### src/rtl/nms_pkg.sv
// Shared types and constants for the NMS sequencer.
//   state_t    : sequencer states
//   REG_IDLE   : register file select meaning "no write this cycle"
//   NUM_REG    : entries in the score register file (ref + 8 neighbours)
//   nbrOffset  : (dx,dy) of register index 0..8 relative to the centre
package nms_pkg;

  typedef enum logic [2:0] {IDLE, FETCH, DRAIN, EVAL, DONE} state_t;

  localparam logic [3:0] REG_IDLE = 4'hF;
  localparam int         NUM_REG  = 9;

  typedef struct packed {
    logic signed [1:0] dx;
    logic signed [1:0] dy;
  } offset_t;

  // Index 0 is the reference pixel, then the 3x3 window in raster order
  // with the centre skipped.
  function automatic offset_t nbrOffset(input logic [3:0] idx);
    offset_t o;
    o.dx = 2'sd0;
    o.dy = 2'sd0;
    case (idx)
      4'd1: begin o.dx = -2'sd1; o.dy = -2'sd1; end
      4'd2: begin o.dx =  2'sd0; o.dy = -2'sd1; end
      4'd3: begin o.dx =  2'sd1; o.dy = -2'sd1; end
      4'd4: begin o.dx = -2'sd1; o.dy =  2'sd0; end
      4'd5: begin o.dx =  2'sd1; o.dy =  2'sd0; end
      4'd6: begin o.dx = -2'sd1; o.dy =  2'sd1; end
      4'd7: begin o.dx =  2'sd0; o.dy =  2'sd1; end
      4'd8: begin o.dx =  2'sd1; o.dy =  2'sd1; end
      default: ;
    endcase
    return o;
  endfunction

endpackage

### src/rtl/nms_addr_gen.sv
// Combinational neighbour address generator.
//   idx      : register index 0..8 selecting the (dx,dy) offset
//   centerX/Y: latched centre pixel
//   inBounds : neighbour lies inside the image
//   memAddr  : y*IMG_W + x of the neighbour, 0 when out of bounds
module nms_addr_gen import nms_pkg::*; #(
  parameter int IMG_W  = 640,
  parameter int IMG_H  = 480,
  parameter int X_W    = 10,
  parameter int Y_W    = 9,
  parameter int ADDR_W = 19
) (
  input  logic [3:0]        idx,
  input  logic [X_W-1:0]    centerX,
  input  logic [Y_W-1:0]    centerY,
  output logic              inBounds,
  output logic [ADDR_W-1:0] memAddr
);

  offset_t            off;
  logic signed [31:0] px, py;

  always_comb begin
    off = nbrOffset(idx);
    // Signed 32-bit so that -1 at the left/top edge is seen as negative.
    px  = $signed({{(32-X_W){1'b0}}, centerX}) + $signed({{30{off.dx[1]}}, off.dx});
    py  = $signed({{(32-Y_W){1'b0}}, centerY}) + $signed({{30{off.dy[1]}}, off.dy});
    inBounds = (px >= 0) && (px < IMG_W) && (py >= 0) && (py < IMG_H);
    memAddr  = '0;
    // Only formed once the pixel is known to be inside the image, so the
    // truncated operands are exact.
    if (inBounds)
      memAddr = ADDR_W'(py) * ADDR_W'(IMG_W) + ADDR_W'(px);
  end

endmodule

### src/rtl/nms_ctrl.sv
// NMS sequencer: fetches the 9 FAST scores around (centerX,centerY) into the
// NMS register file, then samples the comparator and reports a keypoint.
//   clock/nReset       : clock, synchronous active-low reset
//   start,centerX/Y    : request, accepted only when idle
//   busy               : sequence in progress
//   memReq/memAddr     : score memory read, data back on memData next cycle
//   regAddr/scoreData  : register file write (REG_IDLE = no write)
//   readen/isMax       : register file output enable / comparator verdict
//   done/keypoint/kpX/kpY : one-cycle result pulse, result held until next
module nms_ctrl import nms_pkg::*; #(
  parameter int IMG_W  = 640,
  parameter int IMG_H  = 480,
  parameter int X_W    = 10,
  parameter int Y_W    = 9,
  parameter int ADDR_W = 19
) (
  input  logic              clock,
  input  logic              nReset,
  input  logic              start,
  input  logic [X_W-1:0]    centerX,
  input  logic [Y_W-1:0]    centerY,
  output logic              busy,
  output logic              memReq,
  output logic [ADDR_W-1:0] memAddr,
  input  logic [7:0]        memData,
  output logic [3:0]        regAddr,
  output logic [7:0]        scoreData,
  output logic              readen,
  input  logic              isMax,
  output logic              done,
  output logic              keypoint,
  output logic [X_W-1:0]    kpX,
  output logic [Y_W-1:0]    kpY
);

  state_t            state, nextState;
  logic [3:0]        idx;
  logic [X_W-1:0]    cxLat;
  logic [Y_W-1:0]    cyLat;
  logic              inBounds;
  logic [ADDR_W-1:0] genAddr;

  // Write stage trails the fetch slot by one cycle to meet the memory latency.
  logic              wrVld, wrZero, refNonZero;
  logic [3:0]        wrIdx;

  nms_addr_gen #(
    .IMG_W(IMG_W), .IMG_H(IMG_H), .X_W(X_W), .Y_W(Y_W), .ADDR_W(ADDR_W)
  ) uAddrGen (
    .idx(idx), .centerX(cxLat), .centerY(cyLat),
    .inBounds(inBounds), .memAddr(genAddr)
  );

  always_ff @(posedge clock) begin
    if (!nReset) begin
      state      <= IDLE;
      idx        <= '0;
      cxLat      <= '0;
      cyLat      <= '0;
      wrVld      <= 1'b0;
      wrIdx      <= '0;
      wrZero     <= 1'b0;
      refNonZero <= 1'b0;
      keypoint   <= 1'b0;
      kpX        <= '0;
      kpY        <= '0;
    end else begin
      state  <= nextState;
      wrVld  <= (state == FETCH);
      wrIdx  <= idx;
      wrZero <= !inBounds;
      case (state)
        IDLE:  if (start) begin
                 cxLat <= centerX;
                 cyLat <= centerY;
                 idx   <= '0;
               end
        FETCH: idx <= idx + 4'd1;
        EVAL:  begin
                 keypoint <= isMax && refNonZero;
                 kpX      <= cxLat;
                 kpY      <= cyLat;
               end
        default: ;
      endcase
      // A zero reference score is never a keypoint, whatever the comparator says.
      if (wrVld && wrIdx == 4'd0)
        refNonZero <= (scoreData != 8'd0);
    end
  end

  always_comb begin
    nextState = state;
    busy      = (state != IDLE);
    memReq    = 1'b0;
    readen    = 1'b0;
    done      = 1'b0;
    case (state)
      IDLE:  if (start) nextState = FETCH;
      FETCH: begin
               memReq = inBounds;
               if (idx == 4'(NUM_REG - 1)) nextState = DRAIN;
             end
      DRAIN: nextState = EVAL;
      EVAL:  begin
               readen    = 1'b1;
               nextState = DONE;
             end
      DONE:  begin
               done      = 1'b1;
               nextState = IDLE;
             end
      default: nextState = IDLE;
    endcase
    memAddr   = memReq ? genAddr : '0;
    regAddr   = wrVld ? wrIdx : REG_IDLE;
    scoreData = (wrVld && !wrZero) ? memData : 8'd0;
  end

endmodule

### config.mk
export PLATFORM = asap7
export DESIGN_NAME = nms_ctrl
export DESIGN_NICKNAME = d
export VERILOG_FILES = /design/src/rtl/nms_pkg.sv /design/src/rtl/nms_addr_gen.sv /design/src/rtl/nms_ctrl.sv
export SDC_FILE = /design/constraint.sdc
export NUM_CORES = 1
export LEC_CHECK = 0
export BUFFER_PORTS_ARGS = -buffer_cell BUFx2_ASAP7_75t_R
export CELL_PAD_IN_SITES_DETAIL_PLACEMENT = 1
export CELL_PAD_IN_SITES_GLOBAL_PLACEMENT = 1
export CORE_MARGIN = 1
export CORE_UTILIZATION = 35
export CORNER = TC
export DETAILED_ROUTE_END_ITERATION = 10
export PLACE_DENSITY_LB_ADDON = 0.1
export REMOVE_ABC_BUFFERS = 1
export SLEW_MARGIN = 20
export SYNTH_ARGS = -nofsm -noshare
export SYNTH_HDL_FRONTEND = slang
export SYNTH_HIERARCHICAL = 1
export SYNTH_MINIMUM_KEEP_SIZE = 0
export SYNTH_SLANG_ARGS = --single-unit
### constraint.sdc
# times in ps, capacitances in fF
create_clock -name clock -period 1365 [get_ports clock]
set_clock_uncertainty 15 [all_clocks]
set_input_delay 273 -clock clock [delete_from_list [all_inputs] [get_ports clock]]
set_output_delay 273 -clock clock [all_outputs]
set_load 5 [all_outputs]
; ---- After elaboration in Yosys (flattened, before gate mapping)
; Cells that the tools add are included.
; Widths: inputs -> output; s select.
[classes]
n_addsub = 4
multipliers = 1
order_cmp = 4
n_eq_ne = 14
mux = 13
reduce_logical = 16
[ops]
columns = operator, count
row1 = $ge 32x1->1 const B, 2
row2 = $mux 19, 2
row3 = $lt 32x10->1 const B, 1
row4 = $lt 32x11->1 const B, 1
row5 = $pmux 4 s8, 1
row6 = $add 19x19->19, 1
row7 = $mul 19x4->12 const B, 1
row8 = $eq 4x3->1 const B, 4
row9 = $add 11x2->12, 1
row10 = $pmux 3 s4, 1
row11 = $add 10x2->11, 1
row12 = $eq 4x2->1 const B, 2
row13 = $mux 4, 2
row14 = $mux 8, 1
row15 = $pmux 4 s2, 1
row16 = $reduce_bool 8->1, 1
row17 = $eq 3x2->1 const B, 2
row18 = $logic_and 1x1->1, 6
row19 = $mux 3, 2
row20 = $reduce_and 2->1, 3
row21 = $add 4x1->4 const B, 1
row22 = $eq 4x1->1 const B, 1
row23 = $eq 4x4->1 const B, 1
row24 = $logic_not 4->1, 1
row25 = other kinds (9), 12
[word_totals]
reg_bits = 53
in_bits = 31
output_inout_bits = 55
wordCells = 63

; ---- Depth between registers and ports, before layout
; Gate-level depths: netlist of the first run.
[depth]
depth_word = 9
ltp_mapped = 23
depth_no_buf = 22

; ---- Modules after synthesis
; The synthesis of the first run kept the hierarchy.
[by_module_without_submodules]
columns = mod, n_inst, cells_per_inst, area_per_inst_um2, seq_area_each_um2
row1 = nms_addr_gen, 1, 374, 40.168, 0.000
row2 = nms_ctrl, 1, 274, 34.190, 15.455

; ---- Least setup slack after synthesis of the first run
; Ideal clock, no wire load.
[synth_path]
path_type = register to output
startpoint = reg idx[0]
endpoint = out memAddr[17]
arrival_time_ps = 800.3
t_required_ps = 1077.0
slack_ps = 276.7
path_stages_with_launch = 23
path_buffers = 2
path_cell_list = DFFHQNx1 -> INVx1 -> BUFx6f -> OR2x6 -> OR3x1 -> OA22x2 -> INVx5 -> FAx1 -> BUFx2 -> AND5x1 -> OA21x2 -> OR5x1 -> NOR2x1 -> FAx1 -> XOR2x2 -> XNOR2x2 -> XNOR2x2 -> OR5x1 -> AO22x2 -> OR3x1 -> AOI21x1 -> OA21x2 -> AND3x1
[synth_between]
elab_chain_cells = 9
word_cells_on_any_way = 23
classes_between = add/sub (3) / mul (1) / order compare (4) / eq/ne (8) / mux (4) / reduce/logical (3)
[synth_lines]
columns = element, line_no
row1 = from (decl), nms_ctrl.sv:37  ; logic [3:0] idx;
row2 = from (signal assigned), nms_ctrl.sv:78  ; FETCH: idx <= idx + 4'd1;
row3 = $eq 4x4->1 (tied with other cells), nms_pkg.sv:24  ; case (idx)
row4 = $pmux 4 s8 (*), nms_pkg.sv:24
row5 = "parallel branches: the longest is 5 deep, another holds $mul 19x4->12", n/a
row6 = $mux 19 (*), nms_addr_gen.sv:32  ; if (inBounds)
row7 = net genAddr[17], nms_ctrl.sv:41  ; logic [ADDR_W-1:0] genAddr;
row8 = $mux 19 (*), nms_ctrl.sv:115  ; memAddr = memReq ? genAddr : '0;
row9 = to (decl), nms_ctrl.sv:24  ; output logic [ADDR_W-1:0] memAddr,
; Mark *: on every way through the listed nets, which the timed path passes.

; ---- Worst setup path after layout of the first run
[layout_path]
startpoint = reg idx[2]
endpoint = out memAddr[17]
; The elaborated chain is that of the path after synthesis.

==> impl_metrics.toml, run 1 <==
[status]
status = "finished clean"

[setup_path]
worstPathArrival_ps = 975
rrSetupSlack_ps = 602
startpoint_type = "register"
cp.required_ps = 1077
max_stage_delay_ps = 93
crit_family = "simple AND/OR/NAND/NOR gates"
end_kind = "output pin"
crit-reg2reg-launch = "idx[2]$_SDFFE_PN0P_"
r2r_cells = 16
crit_path_max_fanout = 14
r2r_end = "wrZero$_SDFF_PN0_"
crit_buf_inv = 4
cp_slowest_cell = "FAx1"
critPathKind = "register to output pin"
cp_cell_sequence = "INVx1 > NOR2x1 > NAND2x1 > INVx1 > FAx1 > BUFx3 > AND5x1 > OA21x2 > OR5x1 > NOR2x1 > FAx1 > XOR2x2 > XNOR2x2 > XNOR2x2 > OR5x1 > AO22x2 > OR3x1 > AOI21x1 > OA21x2 > AND3x1 > BUFx2"

[cells_and_area]
syn2layout_area_growth_pct = 9.65
fin_area_um2 = 81.5
fin_util_pct = 39.2
final_nets = 738
layout.cells.most_common = "BUFx2"
final_cell_mix = "BUFx2, INVx1, DFFHQNx1"
fillerInstances = 1382
final_layout_size_suffix_gt1_share_pct = 39.5
antennaDiodeCount = 0
fin_cells = 810

[synthesis]
synth_seq_cells = 53
ys_warn_count = 33
syn_area_um2 = 74.4
postSynthCellCount = 648
synth-main-ff-cell = "DFFHQNx1"
synth_cell_types = 42
synthArstFlopShare_pct = 0
ys_seq_area_share_pct = 20.8
syn_area_per_cell_um2 = 0.115

[clock_tree]
cts_buffers = 5
clock-sinks = 53
cts_resized = 0
ctsHoldBuffers = 0
cts_root_buf = "BUFx4"
h-tree-depth = 2
clockBufferDepth = 2
clk_pin_slew_ps = 29
insertion_delay_ps = 61
cts_tree = "done"
cts_setup_buffers = 0

[drt]
routed_wl_um = 1640
routed-wl-m4_um = 88
drt_iter0_markers = 158
viasPerCell = 7.15
wl_m2_um = 720
first_pass_iters = 3
wl_m3_um = 793
drc = 0
antenna_left = 0
routedWlPerCell_um = 2.02
num_vias = 5795

[place]
gp_congestion = 0.563
placed_area_um2 = 80.3
dp_cells = 800
io_buffers = 85
dp_hpwl_um = 1280

[sta]
final_max_slew_viol_count = 0
hold_violations = 0
tightest_slew_ps = 192
rsz0062_at_grt = "false"
slew_headroom_pct = 40.1
max_clock_freq_mhz = 792
fin_crit_ps = 1263
finalSetupViolCount = 0
fin_setup_tns_ps = 0
min_period_over_period_pct = 92.5

[power_and_ir_drop]
leakagePower_nw = 74.2
switching_power_mw = 0.0736
p_int_mw = 0.111
vdd_ir_drop_max_mv = 0.590
p_comb_share_pct = 59.0
finalPower_mw = 0.184
pwr-share-clk_pct = 14.2
swShare_pct = 39.9
p_per_area_nw_per_um2 = 2260
p_seq_share_pct = 26.8

[flow_run]
cap_violations = 0

[global_routing]
track_usage_pct = 7.08
grt_pass1_wl_um = 2670
first_global_vias = 5606
grt_max_degree = 54
globalRoute.totalOverflow = 0

[min_path]
hp-class = "register to register"
hold_end = "kpX[6]$_SDFFE_PN0P_"
hold_path_depth = 2
hp-start = "kpX[6]$_SDFFE_PN0P_"

[floorplan]
rows = 53
chipWidth_um = 16.6
dieArea_um2 = 275
core_area_um2 = 208
die_h_um = 16.6
start_util_pct = 35.8
io_pins = 86
## metrics by stage
stage | hold slack [ps] | setup WS [ps]
after detailed placement | 60.6 | 174
final | 60.2 | 102
after global placement | 60.5 | 191
after global routing | 61.7 | 67.3
after CTS | 60.5 | 102
after floorplan | 59.4 | 121
## logic make-up (layout without fill, tap and decap cells)
logic type	count (synthesis)	count (layout)	synth area share, %
simple gates	256	256	32.7
xor+xnor	45	45	9.76
compound gates	163	163	25.3
buf+inv	124	180	9.80
flops	53	53	20.8
fa+ha+maj	7	7	1.63
## tightest hold or removal path, stage by stage (launching register included)
cell,delay [ps]
DFFHQNx1,52
INVx1,10
OA211x2,31
## sequential cells by signal (all words and copies together) (netlist names)
signal      flops
wrZero          1
refNonZero      1
cxLat          10
idx             4
kpX            10
wrIdx           4
cyLat           9
kpY             9
wrVld           1
keypoint        1
state           3
## power by group through the flow
stage | clock network (mW) | registers, mW | logic [mW]
2_1_floorplan | 0 | 0.0512 | 0.0935
3_3_place_gp | 0 | 0.0514 | 0.108
3_5_place_dp | 0 | 0.0514 | 0.109
4_1_cts | 0.0272 | 0.0494 | 0.109
5_1_grt | 0.0285 | 0.0495 | 0.114
6_report | 0.0262 | 0.0494 | 0.109
## area by class of cell
class                      instances  area (µm²)  area share [%]
tap                              106        3.09            3.79
multi-input combinational        471        51.6            63.3
timing repair buffer              90        6.75            8.28
clock buffer                       7       0.787           0.966
inverter                          82        3.72            4.56
clock inverter                     1       0.117           0.143
sequential                        53        15.5            19.0
## per-layer routing
layer	track usage, %	share of wire, %
M2	16.5	44
M3	14.6	48
M4	1.83	5.4
M5	1.24	2.2
M6	0	0
M7	0	0
## how the worst max path moves through the flow
| stage | cells past startpoint | end | startpoint | slack (ps) |
|---|---|---|---|---|
| 2_1_floorplan | 18 | memAddr[17] | idx[2]$_SDFFE_PN0P_ | 121 |
| 3_3_place_gp | 21 | memAddr[17] | idx[2]$_SDFFE_PN0P_ | 191 |
| 3_5_place_dp | 21 | memAddr[17] | idx[2]$_SDFFE_PN0P_ | 174 |
| 4_1_cts | 21 | memAddr[17] | idx[2]$_SDFFE_PN0P_ | 102 |
| 5_1_grt | 21 | memAddr[17] | idx[2]$_SDFFE_PN0P_ | 67 |
| 6_report | 21 | memAddr[17] | idx[2]$_SDFFE_PN0P_ | 102 |
## Yosys cell counts (2+ instances only)
cell / n / area [µm²]
INVx1: 78 / 3.41
DFFHQNx1: 53 / 15.5
NAND2x1: 51 / 4.46
AND3x1: 49 / 4.29
OA211x2: 49 / 5.72
AO21x1: 45 / 3.94
AND2x2: 39 / 3.41
XNOR2x2: 35 / 5.61
BUFx2: 31 / 2.26
NOR2x1: 24 / 2.10
OR3x1: 20 / 1.75
OA21x2: 19 / 1.94
OR4x1: 15 / 1.53
AND4x1: 14 / 1.43
AOI21x1: 13 / 1.52
OR2x2: 12 / 1.05
OR5x1: 11 / 1.28
NAND3x1: 9 / 1.44
AND5x1: 8 / 0.933
OAI21x1: 7 / 0.816
XOR2x2: 7 / 1.12
AO32x1: 6 / 0.700
BUFx6f: 6 / 0.875
AO31x2: 5 / 1.17
BUFx3: 5 / 0.437
AOI22x1: 4 / 0.583
FAx1: 4 / 0.816
AO221x1: 3 / 0.437
AOI211x1: 3 / 0.525
MAJx2: 3 / 0.394
NOR3x1: 3 / 0.481
XNOR2x1: 3 / 0.525
AO211x2: 2 / 0.467
AO22x1: 2 / 0.262
INVx2: 2 / 0.117
OA22x2: 2 / 0.292
No activity file was read; power rests on OpenSTA's default activity.
==> inputs of run 2 (changes only) <==
--- a/config.mk
+++ b/config.mk
@@ -8,7 +8,7 @@
 export BUFFER_PORTS_ARGS = -buffer_cell BUFx2_ASAP7_75t_R
 export CELL_PAD_IN_SITES_DETAIL_PLACEMENT = 1
 export CELL_PAD_IN_SITES_GLOBAL_PLACEMENT = 1
-export CORE_MARGIN = 1
+export CORE_MARGIN = 2
 export CORE_UTILIZATION = 35
 export CORNER = TC
 export DETAILED_ROUTE_END_ITERATION = 10
==> constraint.sdc (replaced) <==
# times in ps, capacitances in fF
create_clock -name clock -period 1290 [get_ports clock]
set_clock_uncertainty 15 [all_clocks]
set_input_delay 258 -clock clock [delete_from_list [all_inputs] [get_ports clock]]
set_output_delay 258 -clock clock [all_outputs]
set_load 5 [all_outputs]
==> run 2 against run 1 <==
Effect of this change: cell area rose by 0.68%; die area rose by 26%; power rose by 6.9%; clock power rose by 8.8%; critical endpoint unchanged; core utilization rose by 0.41 points; wire length rose by 7.9%.
==> impl_metrics.toml, run 2 (synthesis results as in run 1) <==
[floorplan]
dieArea_um2 = 345
die_h_um = 18.6
core_area_um2 = 207
rows = 53
chipWidth_um = 18.6
start_util_pct = 35.9
io_pins = 86

[clock_tree]
h-tree-depth = 2
ctsHoldBuffers = 0
cts_root_buf = "BUFx4"
insertion_delay_ps = 61
cts_tree = "done"
cts_resized = 0
cts_buffers = 5
cts_setup_buffers = 3
clockBufferDepth = 2
clk_pin_slew_ps = 32
clock-sinks = 53

[drt]
num_vias = 5818
antenna_left = 0
routed_wl_um = 1770
drc = 0
drt_iter0_markers = 158
viasPerCell = 7.15
first_pass_iters = 4
routedWlPerCell_um = 2.17

[setup_path]
cp_cell_sequence = "INVx1 > OR2x6 > OR3x1 > OA22x2 > INVx5 > FAx1 > BUFx3 > BUFx3 > AND3x1 > OA21x2 > OR5x1 > NOR2x1 > FAx1 > XOR2x2 > XNOR2x2 > XNOR2x2 > OR5x1 > AO22x2 > OR3x1 > AOI21x1 > OA21x2 > AND3x1 > BUFx2"
cp.required_ps = 1017
max_stage_delay_ps = 71
cp_slowest_cell = "FAx1"
critPathKind = "register to output pin"
end_kind = "output pin"
startpoint_type = "register"
crit_path_max_fanout = 12
worstPathArrival_ps = 905

[place]
place_ws_ps = 42.3
io_buffers = 85
dp_cells = 801
gp_congestion = 0.550
dp_hpwl_um = 1400

[sta]
tightest_slew_ps = 197
hold_violations = 0
fin_crit_ps = 1178
setup_ws_ps = 112
fin_setup_tns_ps = 0
rsz0062_at_grt = "false"
final_max_slew_viol_count = 0
slew_headroom_pct = 38.4
min_period_over_period_pct = 91.4
finalSetupViolCount = 0
max_clock_freq_mhz = 849

[power_and_ir_drop]
p_comb_share_pct = 59.0
vdd_ir_drop_max_mv = 0.659
p_per_area_nw_per_um2 = 2400
switching_power_mw = 0.0795
pwr-share-clk_pct = 14.5
leakagePower_nw = 74.8
p_seq_share_pct = 26.5
p_int_mw = 0.117
swShare_pct = 40.4
finalPower_mw = 0.197

[global_routing]
track_usage_pct = 6.10
first_global_vias = 5595
busiest_layer = "M2"
globalRoute.totalOverflow = 0
m4_usage_pct = 2.17
grt_pass1_wl_um = 2830
m2_usage_pct = 13.8
grtUsagem3_pct = 12.2
grt_max_degree = 54

[status]
status = "finished clean"

[cells_and_area]
final_cell_mix = "BUFx2, INVx1, DFFHQNx1"
fillerInstances = 1367
layout.cells.most_common = "BUFx2"
final_nets = 742
syn2layout_area_growth_pct = 10.4
final_layout_size_suffix_gt1_share_pct = 39.8
fin_cells = 814
antennaDiodeCount = 0
reg_top3 = "cxLat x10, kpX x10"

[min_path]
hp-class = "register to register"

[flow_run]
cap_violations = 0
[run 2: layout make-up]
cell class / instances / area (µm²) / share of cell area [%]
multi-input combinational: 471 / 51.6 / 62.9
sequential: 53 / 15.5 / 18.8
timing repair buffer: 94 / 7.10 / 8.65
inverter: 82 / 3.72 / 4.53
tap: 106 / 3.09 / 3.77
clock buffer: 6 / 0.714 / 0.870
clock inverter: 2 / 0.394 / 0.480
[run 2: final timing paths]
check                                    startpoint             endpoint  slack (ps)  cells past startpoint
worst min-delay path            kpX[4]$_SDFFE_PN0P_  kpX[4]$_SDFFE_PN0P_          60                      2
worst min register to register  kpX[4]$_SDFFE_PN0P_  kpX[4]$_SDFFE_PN0P_          60                      2
worst max register to register  idx[0]$_SDFFE_PN0P_    wrZero$_SDFF_PN0_         580                     18
worst max-delay path            idx[0]$_SDFFE_PN0P_          memAddr[17]         112                     23
[run 2: power groups by stage]
stage / sequential (mW) / combinational (mW) / clock (mW)
after global placement: 0.0544 / 0.114 / 0
after global routing: 0.0524 / 0.122 / 0.0305
after CTS: 0.0523 / 0.116 / 0.0292
after detailed placement: 0.0544 / 0.115 / 0
after floorplan: 0.0542 / 0.0989 / 0
final: 0.0523 / 0.116 / 0.0285
[run 2: routing by layer]
metal	wire length [µm]	vias up
M1	-	2375
M3	849	189
M5	57	0
M6	0	0
M7	0	-
M2	748	3204
M4	112	50
[run 2: metrics by stage]
stage | util, % | hold slack (ps) | instance area (µm²)
3_5_place_dp | 38.8 | 60.8 | 80.4
3_3_place_gp | 38.8 | 60.5 | 80.4
5_1_grt | 39.6 | 61.7 | 82.1
4_1_cts | 39.5 | 60.4 | 81.8
6_report | 39.6 | 60.0 | 82.1
2_1_floorplan | - | 59.4 | 70.8
[run 2: worst max-delay path, delay by kind of cell, from the launching register on]
kind	cells	cell delay [ps]
XOR/XNOR	3	126
buffers and inverters	5	151
AND/OR/NAND/NOR	8	265
AO/OA/AOI/OAI	5	126
flip-flops	1	69
adder cells (fa/ha/maj)	2	100
==> inputs of run 3 (changes only) <==
--- a/config.mk
+++ b/config.mk
@@ -5,13 +5,13 @@
 export SDC_FILE = /design/constraint.sdc
 export NUM_CORES = 1
 export LEC_CHECK = 0
-export BUFFER_PORTS_ARGS = -buffer_cell BUFx2_ASAP7_75t_R
 export CELL_PAD_IN_SITES_DETAIL_PLACEMENT = 1
 export CELL_PAD_IN_SITES_GLOBAL_PLACEMENT = 1
 export CORE_MARGIN = 2
 export CORE_UTILIZATION = 35
 export CORNER = TC
 export DETAILED_ROUTE_END_ITERATION = 10
+export DONT_BUFFER_PORTS = 1
 export PLACE_DENSITY_LB_ADDON = 0.1
 export REMOVE_ABC_BUFFERS = 1
 export SLEW_MARGIN = 20
==> run 3 against run 2 <==
Effect of this change: first-iteration DRC count is 22% lower; hold slack improved by 1.1 ps; count of clock-buffer cells in the layout unchanged; flip-flop and latch count unchanged; via count is 5.3% lower; highest routed layer unchanged; sequential power about the same; fmax increased by 0.78%.
==> impl_metrics.toml, run 3 (synthesis results as in run 1) <==
[global_routing]
first_global_vias = 5262
grt_pass1_wl_um = 2720
globalRoute.totalOverflow = 0
grt_max_degree = 54
track_usage_pct = 5.89

[sta]
min_period_over_period_pct = 90.6
tightest_slew_ps = 194
final_max_slew_viol_count = 0
finalSetupViolCount = 0
max_clock_freq_mhz = 855
slew_headroom_pct = 39.3
rsz0062_at_grt = "false"
hold_violations = 0
fin_setup_tns_ps = 0
fin_crit_ps = 1169

[drt]
num_vias = 5512
routedWlPerCell_um = 2.37
viasPerCell = 7.56
drc = 0
antenna_left = 0
drt_iter0_markers = 123
first_pass_iters = 4
routed_wl_um = 1730

[cells_and_area]
final_cell_mix = "INVx1, DFFHQNx1, NAND2x1"
syn2layout_area_growth_pct = 2.06
final_nets = 657
layout.cells.most_common = "INVx1"
antennaDiodeCount = 0
final_layout_size_suffix_gt1_share_pct = 31.6
reg_top3 = "cxLat x10, kpX x10"
fillerInstances = 1265
fin_area_um2 = 75.9
seqCellArea_um2 = 15.5
multi_input_area_um2 = 51.6
fin_util_pct = 36.6

[setup_path]
end_kind = "output pin"
cp.required_ps = 1017
critPathKind = "register to output pin"
crit_path_max_fanout = 13
startpoint_type = "register"
cp_cell_sequence = "INVx1 > OR2x6 > NAND2x1 > INVx1 > FAx1 > BUFx3 > BUFx3 > AND3x1 > OA21x2 > OR5x1 > NOR2x1 > FAx1 > XOR2x2 > XNOR2x2 > XNOR2x2 > OR5x1 > AO22x2 > OR3x1 > AOI21x1 > OA21x2 > AND3x1"
worstPathArrival_ps = 896
max_stage_delay_ps = 74
cp_slowest_cell = "FAx1"

[power_and_ir_drop]
leakagePower_nw = 66.1
p_seq_share_pct = 27.3
p_comb_share_pct = 57.9
swShare_pct = 40.5
p_per_area_nw_per_um2 = 2520
finalPower_mw = 0.191
vdd_ir_drop_max_mv = 0.481
p_int_mw = 0.114
switching_power_mw = 0.0776
pwr-share-clk_pct = 14.9

[clock_tree]
clk_pin_slew_ps = 31
cts_tree = "done"
clockBufferDepth = 2
cts_resized = 0
insertion_delay_ps = 62
cts_root_buf = "BUFx4"
h-tree-depth = 2
ctsHoldBuffers = 0
cts_buffers = 5
cts_setup_buffers = 3
clock-sinks = 53

[min_path]
hp-class = "register to register"

[floorplan]
dieArea_um2 = 345
chipWidth_um = 18.6
io_pins = 86
rows = 53
core_area_um2 = 207
die_h_um = 18.6
start_util_pct = 35.9

[place]
placed_area_um2 = 74.2
dp_hpwl_um = 1350
gp_congestion = 0.552
io_buffers = 0

[flow_run]
cap_violations = 0

[status]
status = "finished clean"
-- run 3: cell types whose count changed in the layout (fill, tap and decap cells not counted), sizes merged --
cell,change
BUF,-85
-- run 3: area by class of cell --
class                      instances  area share (%)
clock buffer                       6           0.941
sequential                        53            20.4
inverter                          82            4.90
clock inverter                     2           0.519
tap                              106            4.07
timing repair buffer               9            1.19
multi-input combinational        471            68.0
-- run 3: per-stage QoR --
stage          hold WS [ps]  instances  setup slack [ps]
3_5_place_dp           61.9        716              53.8
6_report               61.2        729               121
2_1_floorplan          59.4        606              61.3
3_3_place_gp           61.5        716              77.6
4_1_cts                61.4        727               117
5_1_grt                62.9        729              89.8
-- run 3: routing by layer --
layer	GRT usage, %	vias to the layer above	wire length [µm]
M7	0	-	0
M6	0	0	0
M5	1.43	0	71
M4	2.37	59	133
M3	11.5	213	784
M2	13.3	3034	739
M1	-	2206	-
-- run 3: power groups by stage --
| stage | Sequential, mW | Clock [mW] | Combinational [mW] |
|---|---|---|---|
| finish | 0.0522 | 0.0285 | 0.111 |
| global route | 0.0524 | 0.0303 | 0.116 |
| CTS | 0.0523 | 0.0291 | 0.111 |
| detailed placement | 0.0544 | 0 | 0.110 |
| global placement | 0.0544 | 0 | 0.109 |
| floorplan | 0.0542 | 0 | 0.0989 |
-- run 3: worst paths after layout --
path	end	from	cells past startpoint	slack, ps
setup / recovery	memAddr[17]	idx[0]$_SDFFE_PN0P_	21	121
hold / removal	keypoint$_SDFFE_PN0P_	keypoint$_SDFFE_PN0P_	2	61
setup reg to reg	wrZero$_SDFF_PN0_	idx[0]$_SDFFE_PN0P_	16	599
hold reg to reg	keypoint$_SDFFE_PN0P_	keypoint$_SDFFE_PN0P_	2	61
-- run 3: worst max-delay path: cells and delay by family (launching register included) --
family | cells | cell delay (ps)
AND/OR/NAND/NOR | 8 | 313
adder cells (fa/ha/maj) | 2 | 104
flip-flops | 1 | 70
XOR/XNOR | 3 | 126
buffers and inverters | 4 | 130
AO/OA/AOI/OAI | 4 | 87
